--- src/rtl/matrix_gen_arbiter.sv ---
// Two-requester round-robin arbiter for a shared random matrix generator.
// Each requester owns one pending job; the winner's config drives the generator until the next grant.
module matrix_gen_arbiter #(
  parameter int WIDTH       = 8,
  parameter int TIMEOUT_CYC = 64
) (
  input  logic             clk,
  input  logic             rst,
  input  logic             req0,
  input  logic             req1,
  input  logic [2:0]       row0,
  input  logic [2:0]       col0,
  input  logic [2:0]       row1,
  input  logic [2:0]       col1,
  input  logic [WIDTH-1:0] min0,
  input  logic [WIDTH-1:0] max0,
  input  logic [WIDTH-1:0] min1,
  input  logic [WIDTH-1:0] max1,
  output logic [2:0]       gen_row,
  output logic [2:0]       gen_col,
  output logic [WIDTH-1:0] gen_min,
  output logic [WIDTH-1:0] gen_max,
  output logic             gen_update_en,
  input  logic             gen_update_done,
  output logic [1:0]       grant,
  output logic             ack0,
  output logic             ack1,
  output logic             ack_err,
  output logic             busy,
  output logic             err_sticky
);

  typedef enum logic [1:0] {IDLE, ISSUE, WAIT, ACK} state_t;

  typedef struct packed {
    logic [2:0]       row;
    logic [2:0]       col;
    logic [WIDTH-1:0] lo;
    logic [WIDTH-1:0] hi;
  } cfg_t;

  state_t     state, state_nxt;
  cfg_t       cfg0, cfg1;
  logic       pend0, pend1;
  logic       ptr;        // 1 means requester 1 wins the next tie
  logic       timed_out;
  logic [7:0] cnt;
  logic       win0;
  logic       tmo_hit;

  assign gen_update_en = (state == ISSUE);
  assign busy          = (state != IDLE);
  assign ack0          = (state == ACK) && grant[0];
  assign ack1          = (state == ACK) && grant[1];
  assign ack_err       = (state == ACK) && timed_out;

  // NOTE: every signal written here gets a default first, so no path leaves it unassigned and no latch is inferred.
  always_comb begin
    state_nxt = state;
    win0      = pend0 && (!pend1 || !ptr);
    tmo_hit   = (cnt == 8'(TIMEOUT_CYC - 1));
    case (state)
      IDLE:    if (pend0 || pend1) state_nxt = ISSUE;
      ISSUE:   state_nxt = WAIT;
      WAIT:    if (gen_update_done || tmo_hit) state_nxt = ACK;
      ACK:     state_nxt = IDLE;
      default: state_nxt = IDLE;
    endcase
  end

  // NOTE: sequential state uses non-blocking assignments so every flop samples pre-edge values.
  always_ff @(posedge clk or posedge rst) begin
    if (rst) state <= IDLE;
    else     state <= state_nxt;
  end

  // A new request on the acknowledging edge wins over the clear.
  always_ff @(posedge clk or posedge rst) begin
    if (rst) begin
      pend0 <= 1'b0;
      pend1 <= 1'b0;
      cfg0  <= '0;
      cfg1  <= '0;
    end else begin
      if (req0) begin
        pend0 <= 1'b1;
        cfg0  <= '{row: row0, col: col0, lo: min0, hi: max0};
      end else if (ack0) begin
        pend0 <= 1'b0;
      end
      if (req1) begin
        pend1 <= 1'b1;
        cfg1  <= '{row: row1, col: col1, lo: min1, hi: max1};
      end else if (ack1) begin
        pend1 <= 1'b0;
      end
    end
  end

  always_ff @(posedge clk or posedge rst) begin
    if (rst) begin
      grant      <= 2'b00;
      gen_row    <= 3'd1;
      gen_col    <= 3'd1;
      gen_min    <= '0;
      gen_max    <= '1;
      ptr        <= 1'b0;
      cnt        <= '0;
      timed_out  <= 1'b0;
      err_sticky <= 1'b0;
    end else begin
      case (state)
        IDLE: begin
          if (pend0 || pend1) begin
            grant <= win0 ? 2'b01 : 2'b10;
            {gen_row, gen_col, gen_min, gen_max} <= win0 ? cfg0 : cfg1;
          end
        end
        ISSUE: begin
          cnt       <= '0;
          timed_out <= 1'b0;
        end
        WAIT: begin
          if (!gen_update_done) begin
            if (tmo_hit) timed_out <= 1'b1;
            else         cnt       <= cnt + 8'd1;
          end
        end
        ACK: begin
          grant <= 2'b00;
          ptr   <= grant[0];
          if (timed_out) err_sticky <= 1'b1;
        end
        default: ;
      endcase
    end
  end

endmodule

--- config.mk ---
export PLATFORM = ihp-sg13g2
export DESIGN_NAME = matrix_gen_arbiter
export DESIGN_NICKNAME = d
export VERILOG_FILES = /design/src/rtl/matrix_gen_arbiter.sv
export SDC_FILE = /design/constraint.sdc
export NUM_CORES = 1
export LEC_CHECK = 0
export BUFFER_PORTS_ARGS = -buffer_cell sg13g2_buf_2
export CAP_MARGIN = 20
export CORE_UTILIZATION = 58
export CTS_BUF_LIST = sg13g2_buf_16
export CTS_CLUSTER_SIZE = 5
export DETAILED_ROUTE_END_ITERATION = 7
export GPL_TIMING_DRIVEN = 1
export PLACE_DENSITY = 0.86
export SYNTH_ARGS = -nofsm -noshare
export SYNTH_HDL_FRONTEND = slang
export SYNTH_SLANG_ARGS = --single-unit
--- constraint.sdc ---
create_clock -name clk -period 2.9 [get_ports clk]
set_input_delay 0.29 -clock clk [delete_from_list [all_inputs] [get_ports clk]]
set_output_delay 0.29 -clock clk [all_outputs]
set_load 0.02 [all_outputs]
# Yosys cells after proc, flatten, opt, wreduce, memory -nomap -nowiden
# Index checks and enable logic that the tools add are counted.
[word_totals]
ff_bits = 83
input_bits = 49
output_inout_bits = 30
wordCells = 68
[classes]
add_sub_neg = 1
n_eq_ne = 9
muxes = 17
n_reduce_logical = 21
[ops]
columns = ["op", "count"]
rows = [
  ["two-way mux 22 bit", 1],
  ["two-way mux 8 bit", 2],
  ["case mux 8 bit (2 select lines)", 1],
  ["!= test 2 bit (second input constant)", 5],
  ["nonzero test 2 bit", 5],
  ["adder 8 x 1 -> 8 bit (second input constant)", 1],
  ["equality test 8 x 6 -> 1 bit (second input constant)", 1],
  ["two-way mux 2 bit", 4],
  ["case mux 2 bit (4 select lines)", 1],
  ["AND reduction 2 bit", 4],
  ["two-way mux 1 bit", 6],
  ["AND reduction 3 bit", 2],
  ["equality test 2 bit (second input constant)", 2],
  ["logical AND 1 bit", 4],
  ["case mux 2 bit (2 select lines)", 1],
  ["logical OR 1 bit", 3],
  ["equality test 2 x 1 -> 1 bit (second input constant)", 1],
  ["zero test 1 bit", 2],
  ["zero test 2 bit", 1],
  ["case mux 1 bit (2 select lines)", 1],
]

# Longest topological paths before layout
# Gate-level depths: netlist (run 1).
[depth]
depth_word = 6
ltp_mapped = 7
ltp_nobuf = 4

# Worst setup path before layout (run 1)
# No wires, ideal clock.
[synth_path]
kind = "input-to-reg"
start = "in gen_update_done"
end = "reg cnt[4]"
setup_time_ns = 0.122
arrival_ns = 0.871
required_ns = 2.778
path_slack_ns = 1.907
path_stages = 5
n_path_buf = 1
cell_sequence = "or2_1 -> buf_4 -> nor4_2 -> a21oi_1 -> mux2_1"
[synth_between]
elab_chain_len = 2
[synth_rtl]
columns = ["item", "line_no", "source"]
rows = [
  ["from (decl)", "24", "input logic gen_update_done,"],
  ["!= test 2 bit (no line)", "--", ""],
  ["AND reduction 3 bit (no line)", "--", ""],
  ["to (signal assigned)", "126", "else cnt <= cnt + 8'd1;"],
  ["to (decl)", "47", "logic [7:0] cnt;"],
]
# Every way passes these cells.
# A chain may end at the register's enable or synchronous reset.

# Final worst setup path (run 1)
[layout_path]
start = "reg state[0]"
end = "reg gen_row[0]"
[layout_between]
elab_chain_len = 2
[layout_rtl]
columns = ["item", "line_no", "source"]
rows = [
  ["from (decl)", "42", "state_t state, state_nxt;"],
  ["from (signal assigned)", "74", "else state <= state_nxt;"],
  ["zero test 2 bit", "112", "case (state)"],
  ["AND reduction 2 bit (no line)", "--", ""],
  ["to (signal assigned)", "116", "{gen_row, gen_col, gen_min, gen_max} <= win0 ? cfg0 : cfg1;"],
  ["to (decl)", "19", "output logic [2:0] gen_row,"],
]
# Every way passes these cells.

==> metrics.csv, run 1 <==
stage,metric,value,unit
timing,final-hold-violation-count,0,
detailed_routing,initialDrtViolationCount,193,
pwr,p_per_area,499,nW/um^2
critical_path,slowest_delay,0.22,ns
floorplanning,row_count,27,
timing,drv_slew,0,
cells_and_area,regArea,4070,sq um
critical_path,cp_common_cell,buf_1,
critical_path,reg2regPathDepth,7,
synthesis,synth_nets,376,
global_routing,grt_pass1_vias,2866,
clock_tree,cts_buffer_depth,2,
clock_tree,h-tree-depth,4,
synthesis,synthTopCellsByArea,"dfrbpq_1, o21ai_1, mux2_1",
critical_path,crit_buf_inv,3,
critical_path,arrival,1.60,ns
critical_path,worstSetupPathType,reg -> reg,
timing,rsz0062_at_grt,no,
synthesis,ys_seq_area_share,63.0,%
min_path,min_path_cells,3,
critical_path,rrSetupSlack,1.38,ns
pwr,p_leak,243,nW
synthesis,synth.top_cell.area_share,63.0,%
status,status,"complete, but fails checks",
cells_and_area,n_fill_cell,398,
run,max-cap-violations,0,
floorplanning,ioPinCount,79,
pwr,ir_drop,0.00324,V
cells_and_area,design_area,8000,sq um
synthesis,yosysUniqueCellTypes,26,
cells_and_area,final_cells,448,
synthesis,synth-main-ff-cell,dfrbpq_1,
place,placed_cells_incl_taps,418,
timing,timing.final.ws_setup,1.38,ns
cells_and_area,synthToLayoutAreaGrowth,23.8,%
detailed_routing,dr.pass1.iters,4,
critical_path,cpMaxStageDelayCell,o21ai_1,
timing,period_minus_slack,1.52,ns
synthesis,synth-seq-cells,83,
floorplanning,die_h,141,um
timing,hold_slack,0.244,ns
synthesis,postSynthAreaPerCell,19.8,sq um
clock_tree,clock-sinks,83,
global_routing,grt_max_degree,17,
min_path,holdCritPathClass,in -> reg,
synthesis,ys_warn_count,1,
critical_path,crit_chain,buf_1 -> nor2_1 -> o21ai_1 -> buf_1 -> buf_1 -> a22oi_1 -> o21ai_1,
critical_path,r2r-end,gen_row[0],
pwr,p_sw,0.000963,W
cells_and_area,nets,486,
timing,finalSetupViolCount,0,
global_routing,grt_usage,9.12,%
floorplanning,core_area,10700,sq um
timing,worst_pin_slew,0.336,ns
global_routing,overflow,0,
detailed_routing,wl_per_cell,28.5,um
synthesis,yosys.area.top_type,dfrbpq_1,
timing,relSlewSlack,86.6,%
clock_tree,clk_latency,0.21,ns
critical_path,r2r_start,state[0],
clock_tree,root_buffer,buf_16,
clock_tree,numCtsBuffers,17,
min_path,hold_end,cfg0[8],
place,post-place-ws,1.49,ns
place,globalplace.congestion,0.523,
pwr,p_int,0.00303,W
synthesis,synthTopCellsByCount,"dfrbpq_1, o21ai_1, inv_1, nand2_1, a22oi_1",
timing,drv_fanout,1,
synthesis,synth_most_common_cell,dfrbpq_1,
detailed_routing,ant_nets,0,
critical_path,worstSetupEndpointType,flip-flop,
synthesis,syn_inst,327,
detailed_routing,routed_wl,12.8,mm
floorplanning,die_area,19700,sq um
global_routing,antenna_found_initial,0,
critical_path,critPathTopFamily,buffers and inverters,
status,failed_checks,fanout limit,
clock_tree,clk_pin_slew_worst_paths,0.03,ns
synthesis,synth_area,6460,sq um
detailed_routing,via_count,2783,
place,placed_area,7160,sq um
pwr,pwr-share-comb,18.8,%
floorplanning,tap_cells,0,
critical_path,critical_path_required,2.98,ns
global_routing,grt_pass1_wl,19.9,mm
critical_path,crit_cells,7,
floorplanning,fp.dieW,141,um
critical_path,timing.critical_path.from_type,flip-flop,
timing,fin_crit_sh,52.5,%
timing,finalClockSkew,0.00426,ns
pwr,clkPwrFrac,30.8,%
detailed_routing,remaining_drc_errors,0,
clock_tree,cts_tree,done,
critical_path,crit_fanout,8,
clock_tree,postCtsResizedCells,0,
timing,setup_tns,0,ns
detailed_routing,viasPerCell,6.21,
pwr,power_frac_seq,50.4,%
clock_tree,cts_setup_buffers,0,
cells_and_area,multi_input_area,1910,sq um
timing,fmax,657,MHz
cells_and_area,antenna_cells,0,
cells_and_area,drive_gt1_share,22.3,%
place,io_buffers,78,
pwr,sw_frac_of_total,24.1,%
place,dp_hpwl,9.68,mm
min_path,holdCritStartpoint,min0[0],
floorplanning,start_util,60.2,%
clock_tree,cts_hold_buf,0,
-- layout by cell type, fill, tap and decap left out, types with 7 or more instances in the layout --
cell,netlist,layout
dfrbpq_1,83,83
nand2_1,34,34
a22oi_1,25,25
buf_1,10,33
buf_2,1,78
o21ai_1,51,51
nand3_1,7,7
mux2_1,24,24
inv_1,44,57
buf_16,0,17
-- cells by family after synthesis --
| logic type | share of synthesized area [%] |
|---|---|
| AOI/OAI and AO/OA | 12.5 |
| DFF | 63.0 |
| and+or+nand+nor | 10.0 |
| buffers and inverters | 7.56 |
| muxes | 6.74 |
| xor gates and xnor gates | 0.225 |
-- final cells by class --
type	instances	area share (%)
clock buffer	17	9.64
clock inverter	13	0.885
inverter	44	2.99
multi-input combinational	180	23.8
sequential	83	50.8
timing repair buffer	111	11.8
-- per-layer routing --
layer,global-route usage (%),wire (um),vias to the layer above,part of all wire [%]
Metal1,-,-,1403,-
Metal2,23.8,6830,1278,54
Metal3,13.6,5330,102,42
Metal4,0.307,601,0,4.7
Metal5,0,0,-,0
-- how the worst max path moves through the flow --
stage	from	end	slack (ns)
after global placement	rst	cfg0[1]	1.67
after CTS	state[0]	gen_row[0]	1.42
after detailed placement	state[0]	gen_row[0]	1.49
after floorplan	rst	cfg0[0]	0.96
final	state[0]	gen_row[0]	1.38
after global routing	state[0]	gen_row[0]	1.26
-- registers in the layout, summed over array words and instances (netlist names), 3 cells and up --
| register | cells |
|---|---|
| cnt | 8 |
| gen_row | 3 |
| gen_max | 8 |
| gen_min | 8 |
| cfg1 | 22 |
| gen_col | 3 |
| cfg0 | 22 |
-- power groups by stage --
stage	combinational [W]	sequential, W	clock, W
3_5_place_dp	0.000741	0.00202	0
4_1_cts	0.000752	0.00201	0.00123
6_report	0.000751	0.00201	0.00123
3_3_place_gp	0.000697	0.00201	0
5_1_grt	0.000831	0.00204	0.00128
2_1_floorplan	0.000478	0.00203	0
-- metrics by stage --
stage                     util, %  total power, W
final                        74.6         0.00399
after global routing         74.6         0.00415
after CTS                    74.6         0.00400
after detailed placement     66.7         0.00276
after global placement       66.7         0.00271
after floorplan                 -         0.00251
-- worst min-delay path: cells and delay by family --
kind / cells / cell delay (ns)
AND/OR/NAND/NOR: 1 / 0.03
buffers and inverters: 1 / 0.06
AO/OA/AOI/OAI: 1 / 0.04
Power figures use the tool's default switching activity.
==> run 2: changes to the inputs <==
Settings changed: ABC_AREA set to 1, CORE_UTILIZATION 58 to 54, PLACE_DENSITY 0.86 to 0.81.
Clock period 2.9 ns to 1.5 ns, I/O delays scaled along.
==> metrics.csv, run 2 <==
stage,metric,value,unit
global_routing,grt_pass1_wl,18.7,mm
critical_path,timing.critical_path.from_type,flip-flop,
pwr,clkPwrFrac,30.8,%
detailed_routing,via_count,2675,
cells_and_area,top_regs,"cfg0 x22, cfg1 x22",
detailed_routing,remaining_drc_errors,0,
pwr,total_power,0.00761,W
clock_tree,clk_pin_slew_worst_paths,0.02,ns
pwr,p_leak,279,nW
pwr,p_int,0.00584,W
timing,worst_pin_slew,0.386,ns
synthesis,synth_nets,378,
pwr,power_frac_seq,50.3,%
detailed_routing,wl_per_cell,25.9,um
place,globalplace.congestion,0.525,
floorplanning,ioPinCount,79,
cells_and_area,multi_input_area,1860,sq um
clock_tree,numCtsBuffers,17,
critical_path,slowest_delay,0.23,ns
pwr,p_sw,0.00177,W
synthesis,synth.top_cell.area_share,64.5,%
clock_tree,clk_latency,0.21,ns
synthesis,synth-main-ff-cell,dfrbpq_1,
status,status,"complete, but fails checks",
critical_path,crit_buf_inv,3,
timing,finalSetupViolCount,0,
floorplanning,die_h,143,um
cells_and_area,regArea,4070,sq um
pwr,pwr-share-comb,18.9,%
place,io_buffers,78,
critical_path,cpMaxStageDelayCell,nand4_1,
clock_tree,h-tree-depth,4,
critical_path,worstSetupEndpointType,flip-flop,
clock_tree,cts_hold_buf,0,
synthesis,synthTopCellsByCount,"dfrbpq_1, o21ai_1, inv_1, nand2_1, mux2_1",
critical_path,arrival,1.43,ns
timing,final-hold-violation-count,0,
synthesis,synth-seq-cells,83,
clock_tree,postCtsResizedCells,0,
global_routing,grt_usage,8.28,%
cells_and_area,synthToLayoutAreaGrowth,26.7,%
timing,drv_fanout,1,
synthesis,synth_most_common_cell,dfrbpq_1,
place,post-place-ws,0.180,ns
synthesis,syn_inst,329,
detailed_routing,route.metal3.wl,4.97,mm
synthesis,ys_seq_area_share,64.5,%
synthesis,postSynthAreaPerCell,19.2,sq um
detailed_routing,dr_wl_metal4,389,um
timing,period_minus_slack,1.34,ns
pwr,p_per_area,952,nW/um^2
floorplanning,die_area,20500,sq um
clock_tree,root_buffer,buf_16,
timing,setup_tns,0,ns
timing,rsz0062_at_grt,no,
critical_path,crit_fanout,8,
floorplanning,start_util,55.4,%
global_routing,grt_pass1_vias,2857,
pwr,sw_frac_of_total,23.2,%
detailed_routing,ant_nets,0,
global_routing,antenna_found_initial,0,
detailed_routing,initialDrtViolationCount,229,
status,failed_checks,fanout limit,
cells_and_area,final_cells,457,
detailed_routing,top_layer_used,Metal4,
global_routing,grt_max_degree,17,
cells_and_area,nets,495,
synthesis,yosys.area.top_type,dfrbpq_1,
timing,hold_slack,0.103,ns
detailed_routing,routed_wl,11.8,mm
run,max-cap-violations,0,
clock_tree,clock-sinks,83,
pwr,ir_drop,0.00670,V
cells_and_area,drive_gt1_share,23.6,%
synthesis,ys_warn_count,1,
floorplanning,tap_cells,0,
timing,relSlewSlack,84.6,%
timing,fmax,744,MHz
floorplanning,fp.dieW,143,um
floorplanning,row_count,28,
synthesis,synth_area,6310,sq um
cells_and_area,mostFrequentLayoutCells,"dfrbpq_1, buf_2, inv_1",
cells_and_area,antenna_cells,0,
timing,drv_slew,0,
critical_path,worstSetupPathType,reg -> reg,
synthesis,synthTopCellsByArea,"dfrbpq_1, o21ai_1, mux2_1",
detailed_routing,route.layer.metal2.wl,6.47,mm
place,dp_hpwl,9.08,mm
min_path,holdCritPathClass,in -> reg,
floorplanning,core_area,11400,sq um
timing,timing.final.ws_setup,0.156,ns
cells_and_area,n_fill_cell,485,
detailed_routing,dr.pass1.iters,4,
detailed_routing,viasPerCell,5.85,
cells_and_area,layout_commonest_cell,dfrbpq_1,
synthesis,yosysUniqueCellTypes,20,
timing,fin_crit_sh,89.6,%
clock_tree,cts_setup_buffers,0,
clock_tree,cts_tree,done,
critical_path,crit_chain,inv_1 -> nand2_1 -> inv_1 -> nand4_1 -> nand2_2 -> buf_2 -> nand2b_1 -> nand2_1,
global_routing,overflow,0,
timing,finalClockSkew,0.00645,ns
clock_tree,cts_buffer_depth,2,
critical_path,critical_path_required,1.59,ns
critical_path,critPathTopFamily,simple AND/OR/NAND/NOR gates,
place,placed_cells_incl_taps,427,
==> run 2: cell types whose count changed in the layout (fill, tap and decap cells not counted), moves of 3 or more <==
cell     delta
nor3_1      -6
and2_1      -3
nor2_1      +8
nand2_2     +6
a22oi_1     -5
buf_2       +3
nand2_1     +8
nor4_2      -4
==> run 2: final timing paths <==
kind,cells after the start,end,slack [ns],startpoint
max,8,cnt[6],0.16,state[0]
min,3,cfg1[18],0.10,col1[2]
max reg2reg,8,cnt[6],0.16,state[0]
min reg2reg,1,gen_max[4],0.28,cfg1[4]
max in group asynchronous,4,cnt[7],0.76,rst
min in group asynchronous,2,cfg0[10],0.20,rst
==> run 2: worst register-to-register path: cells and delay by family (launching register included) <==
kind / cells / stage delay [ns]
and+or+nand+nor: 5 / 0.62
buffers and inverters: 3 / 0.42
DFF: 1 / 0.19
==> run 2: per-layer routing <==
metal	track usage [%]	vias up
Metal1	-	1400
Metal5	0	-
Metal4	0.137	0
Metal2	21.5	1211
Metal3	12.5	64
==> run 2: area by class of cell <==
| type | instances | area share [%] |
|---|---|---|
| Sequential cell | 83 | 50.9 |
| Multi-Input combinational cell | 185 | 23.3 |
| Timing Repair Buffer | 113 | 12.1 |
| Clock buffer | 17 | 9.65 |
| Inverter | 46 | 3.16 |
| Clock inverter | 13 | 0.886 |
==> run 2: logic make-up (layout without fill, tap and decap cells) <==
kind of cell | after synthesis | in the layout | synth area share [%]
compound gates | 78 | 78 | 11.9
buf+inv | 61 | 189 | 5.96
flops | 83 | 83 | 64.5
mux | 24 | 24 | 6.91
simple gates | 83 | 83 | 10.7
==> run 2: stage by stage <==
step,area [sq um],utilization (%)
after global placement,7150,62.8
after global routing,7990,70.2
final,7990,70.2
after CTS,7990,70.2
after detailed placement,7150,62.8
after floorplan,6310,-
==> run 2: power groups by stage <==
| stage | logic [W] | clock network (W) | registers (W) |
|---|---|---|---|
| global route | 0.00161 | 0.00246 | 0.00386 |
| CTS | 0.00145 | 0.00236 | 0.00382 |
| detailed placement | 0.00142 | 0 | 0.00384 |
| floorplan | 0.000823 | 0 | 0.00388 |
| global placement | 0.00137 | 0 | 0.00383 |
| finish | 0.00144 | 0.00234 | 0.00383 |
==> run 3: changes to the inputs <==
Settings changed: BUFFER_PORTS_ARGS -buffer_cell sg13g2_buf_2 to not set, CORE_UTILIZATION 54 to 60, DONT_BUFFER_PORTS set to 1, GPL_TIMING_DRIVEN 1 to 0, PLACE_DENSITY 0.81 to 0.8.
==> metrics.csv, run 3 (synthesized netlist as in run 2, its figures left out) <==
stage,metric,value,unit
cells_and_area,final_cells,390,
critical_path,arrival,1.44,ns
pwr,sw_frac_of_total,23.3,%
pwr,p_leak,227,nW
detailed_routing,top_layer_used,Metal5,
pwr,p_per_area,1010,nW/um^2
timing,worst_pin_slew,0.296,ns
cells_and_area,mostFrequentLayoutCells,"dfrbpq_1, inv_1, o21ai_1",
detailed_routing,initialDrtViolationCount,209,
timing,period_minus_slack,1.37,ns
clock_tree,cts_hold_buf,0,
detailed_routing,route.metal3.wl,5.18,mm
detailed_routing,wl_per_cell,30.8,um
clock_tree,clk_latency,0.21,ns
floorplanning,die_area,18900,sq um
floorplanning,tap_cells,0,
pwr,p_sw,0.00173,W
critical_path,critPathTopFamily,simple AND/OR/NAND/NOR gates,
clock_tree,cts_buffer_depth,2,
critical_path,worstSetupPathType,reg -> reg,
timing,fin_crit_sh,91.5,%
timing,finalClockSkew,0.00391,ns
pwr,pwr-share-comb,15.1,%
cells_and_area,n_fill_cell,407,
pwr,power_frac_seq,53.0,%
clock_tree,clock-sinks,83,
global_routing,overflow,0,
place,placed_cells_incl_taps,358,
detailed_routing,dr.pass1.iters,4,
min_path,holdCritPathClass,in -> reg,
cells_and_area,layout_commonest_cell,dfrbpq_1,
cells_and_area,antenna_cells,0,
timing,final-hold-violation-count,0,
critical_path,crit_chain,nand3_1 -> nor3_2 -> nand4_1 -> nand2_2 -> buf_8 -> buf_1 -> nand2_2 -> o21ai_1,
floorplanning,start_util,62.7,%
detailed_routing,via_count,2472,
cells_and_area,regArea,4070,sq um
critical_path,slowest_delay,0.22,ns
global_routing,grt_usage,8.84,%
detailed_routing,dr_wl_metal4,372,um
floorplanning,row_count,26,
cells_and_area,drive_gt1_share,7.69,%
cells_and_area,nets,428,
place,io_buffers,0,
critical_path,cpMaxStageDelayCell,dfrbpq_1,
detailed_routing,route.layer.metal2.wl,6.44,mm
detailed_routing,routed_wl,12.0,mm
timing,finalSetupViolCount,0,
timing,drv_slew,0,
clock_tree,numCtsBuffers,17,
clock_tree,cts_tree,done,
detailed_routing,remaining_drc_errors,0,
global_routing,grt_pass1_vias,2584,
global_routing,antenna_found_initial,0,
pwr,ir_drop,0.00689,V
status,status,"complete, but fails checks",
status,failed_checks,fanout limit,
timing,timing.final.ws_setup,0.128,ns
timing,drv_fanout,1,
clock_tree,root_buffer,buf_16,
cells_and_area,synthToLayoutAreaGrowth,17.0,%
cells_and_area,multi_input_area,1870,sq um
critical_path,crit_fanout,8,
detailed_routing,viasPerCell,6.34,
detailed_routing,ant_nets,0,
pwr,p_int,0.00569,W
cells_and_area,fin_util,73.4,%
global_routing,grt_max_degree,17,
floorplanning,ioPinCount,79,
critical_path,critical_path_required,1.57,ns
place,dp_hpwl,9.07,mm
floorplanning,fp.dieW,138,um
critical_path,cp_common_cell,nand2_2,
floorplanning,core_area,10000,sq um
critical_path,crit_buf_inv,2,
critical_path,worstSetupEndpointType,flip-flop,
timing,fmax,729,MHz
timing,relSlewSlack,88.2,%
clock_tree,clk_pin_slew_worst_paths,0.02,ns
pwr,clkPwrFrac,31.9,%
floorplanning,die_h,138,um
run,max-cap-violations,0,
place,globalplace.congestion,0.512,
clock_tree,h-tree-depth,4,
global_routing,grt_pass1_wl,18.3,mm
critical_path,timing.critical_path.from_type,flip-flop,
place,post-place-ws,0.0116,ns
cells_and_area,top_regs,"cfg0 x22, cfg1 x22",
run 3: cell types whose count changed in the layout (fill, tap and decap cells not counted):
cell / delta
buf_8: +1
buf_1: +13
inv_1: -1
buf_2: -81
nor2_1: -1
nor2_2: +1
inv_2: +1
run 3: what timing repair did:
item	4_1_cts	5_1_grt
pin swaps	1	1
gates resized for setup	0	2
endpoints found under the setup margin	1	7
setup buffers	1	1
run 3: worst reg2reg max path: stages (launching register included):
cell      delay (ns)
dfrbpq_1        0.22
nand3_1         0.15
nor3_2          0.16
nand4_1         0.20
nand2_2         0.10
buf_8           0.09
buf_1           0.18
nand2_2         0.07
o21ai_1         0.06
run 3: cell type report:
cell class	count	share of cell area (%)
timing repair buffer	31	3.05
clock buffer	17	10.4
sequential	83	55.1
buffer	15	1.70
clock inverter	13	0.959
inverter	46	3.44
multi-input combinational	185	25.3
run 3: metal layers:
metal	track usage, %	vias up
Metal5	0	-
Metal4	0	3
Metal3	13.6	52
Metal2	23.0	1153
Metal1	-	1264
run 3: path summary, 6_finish.rpt:
check	startpoint	end	slack, ns	cells past startpoint
min	gen_update_done	timed_out	0.02	1
min reg2reg	cfg1[19]	gen_row[0]	0.28	1
max	cnt[0]	cnt[2]	0.13	8
min in group asynchronous	rst	ptr	0.34	3
max reg2reg	cnt[0]	cnt[2]	0.13	8
max in group asynchronous	rst	gen_min[5]	0.83	4
run 3: power groups by stage:
stage                     combinational, W  sequential, W  clock (W)
after CTS                          0.00112        0.00394    0.00239
after global routing               0.00125        0.00398    0.00246
after detailed placement           0.00111        0.00396          0
final                              0.00112        0.00393    0.00237
after floorplan                   0.000823        0.00388          0
after global placement             0.00102        0.00395          0
run 3: per-stage QoR:
stage / hold WS (ns) / power (W) / TNS [ns] / instance area [sq um]
floorplan: 0.231 / 0.00471 / 0 / 6310
global placement: 0.234 / 0.00497 / 0 / 6310
detailed placement: 0.238 / 0.00507 / 0 / 6520
CTS: 0.0102 / 0.00745 / 0 / 7370
global route: 0.00451 / 0.00769 / -0.00698 / 7380
finish: 0.0220 / 0.00742 / 0 / 7380
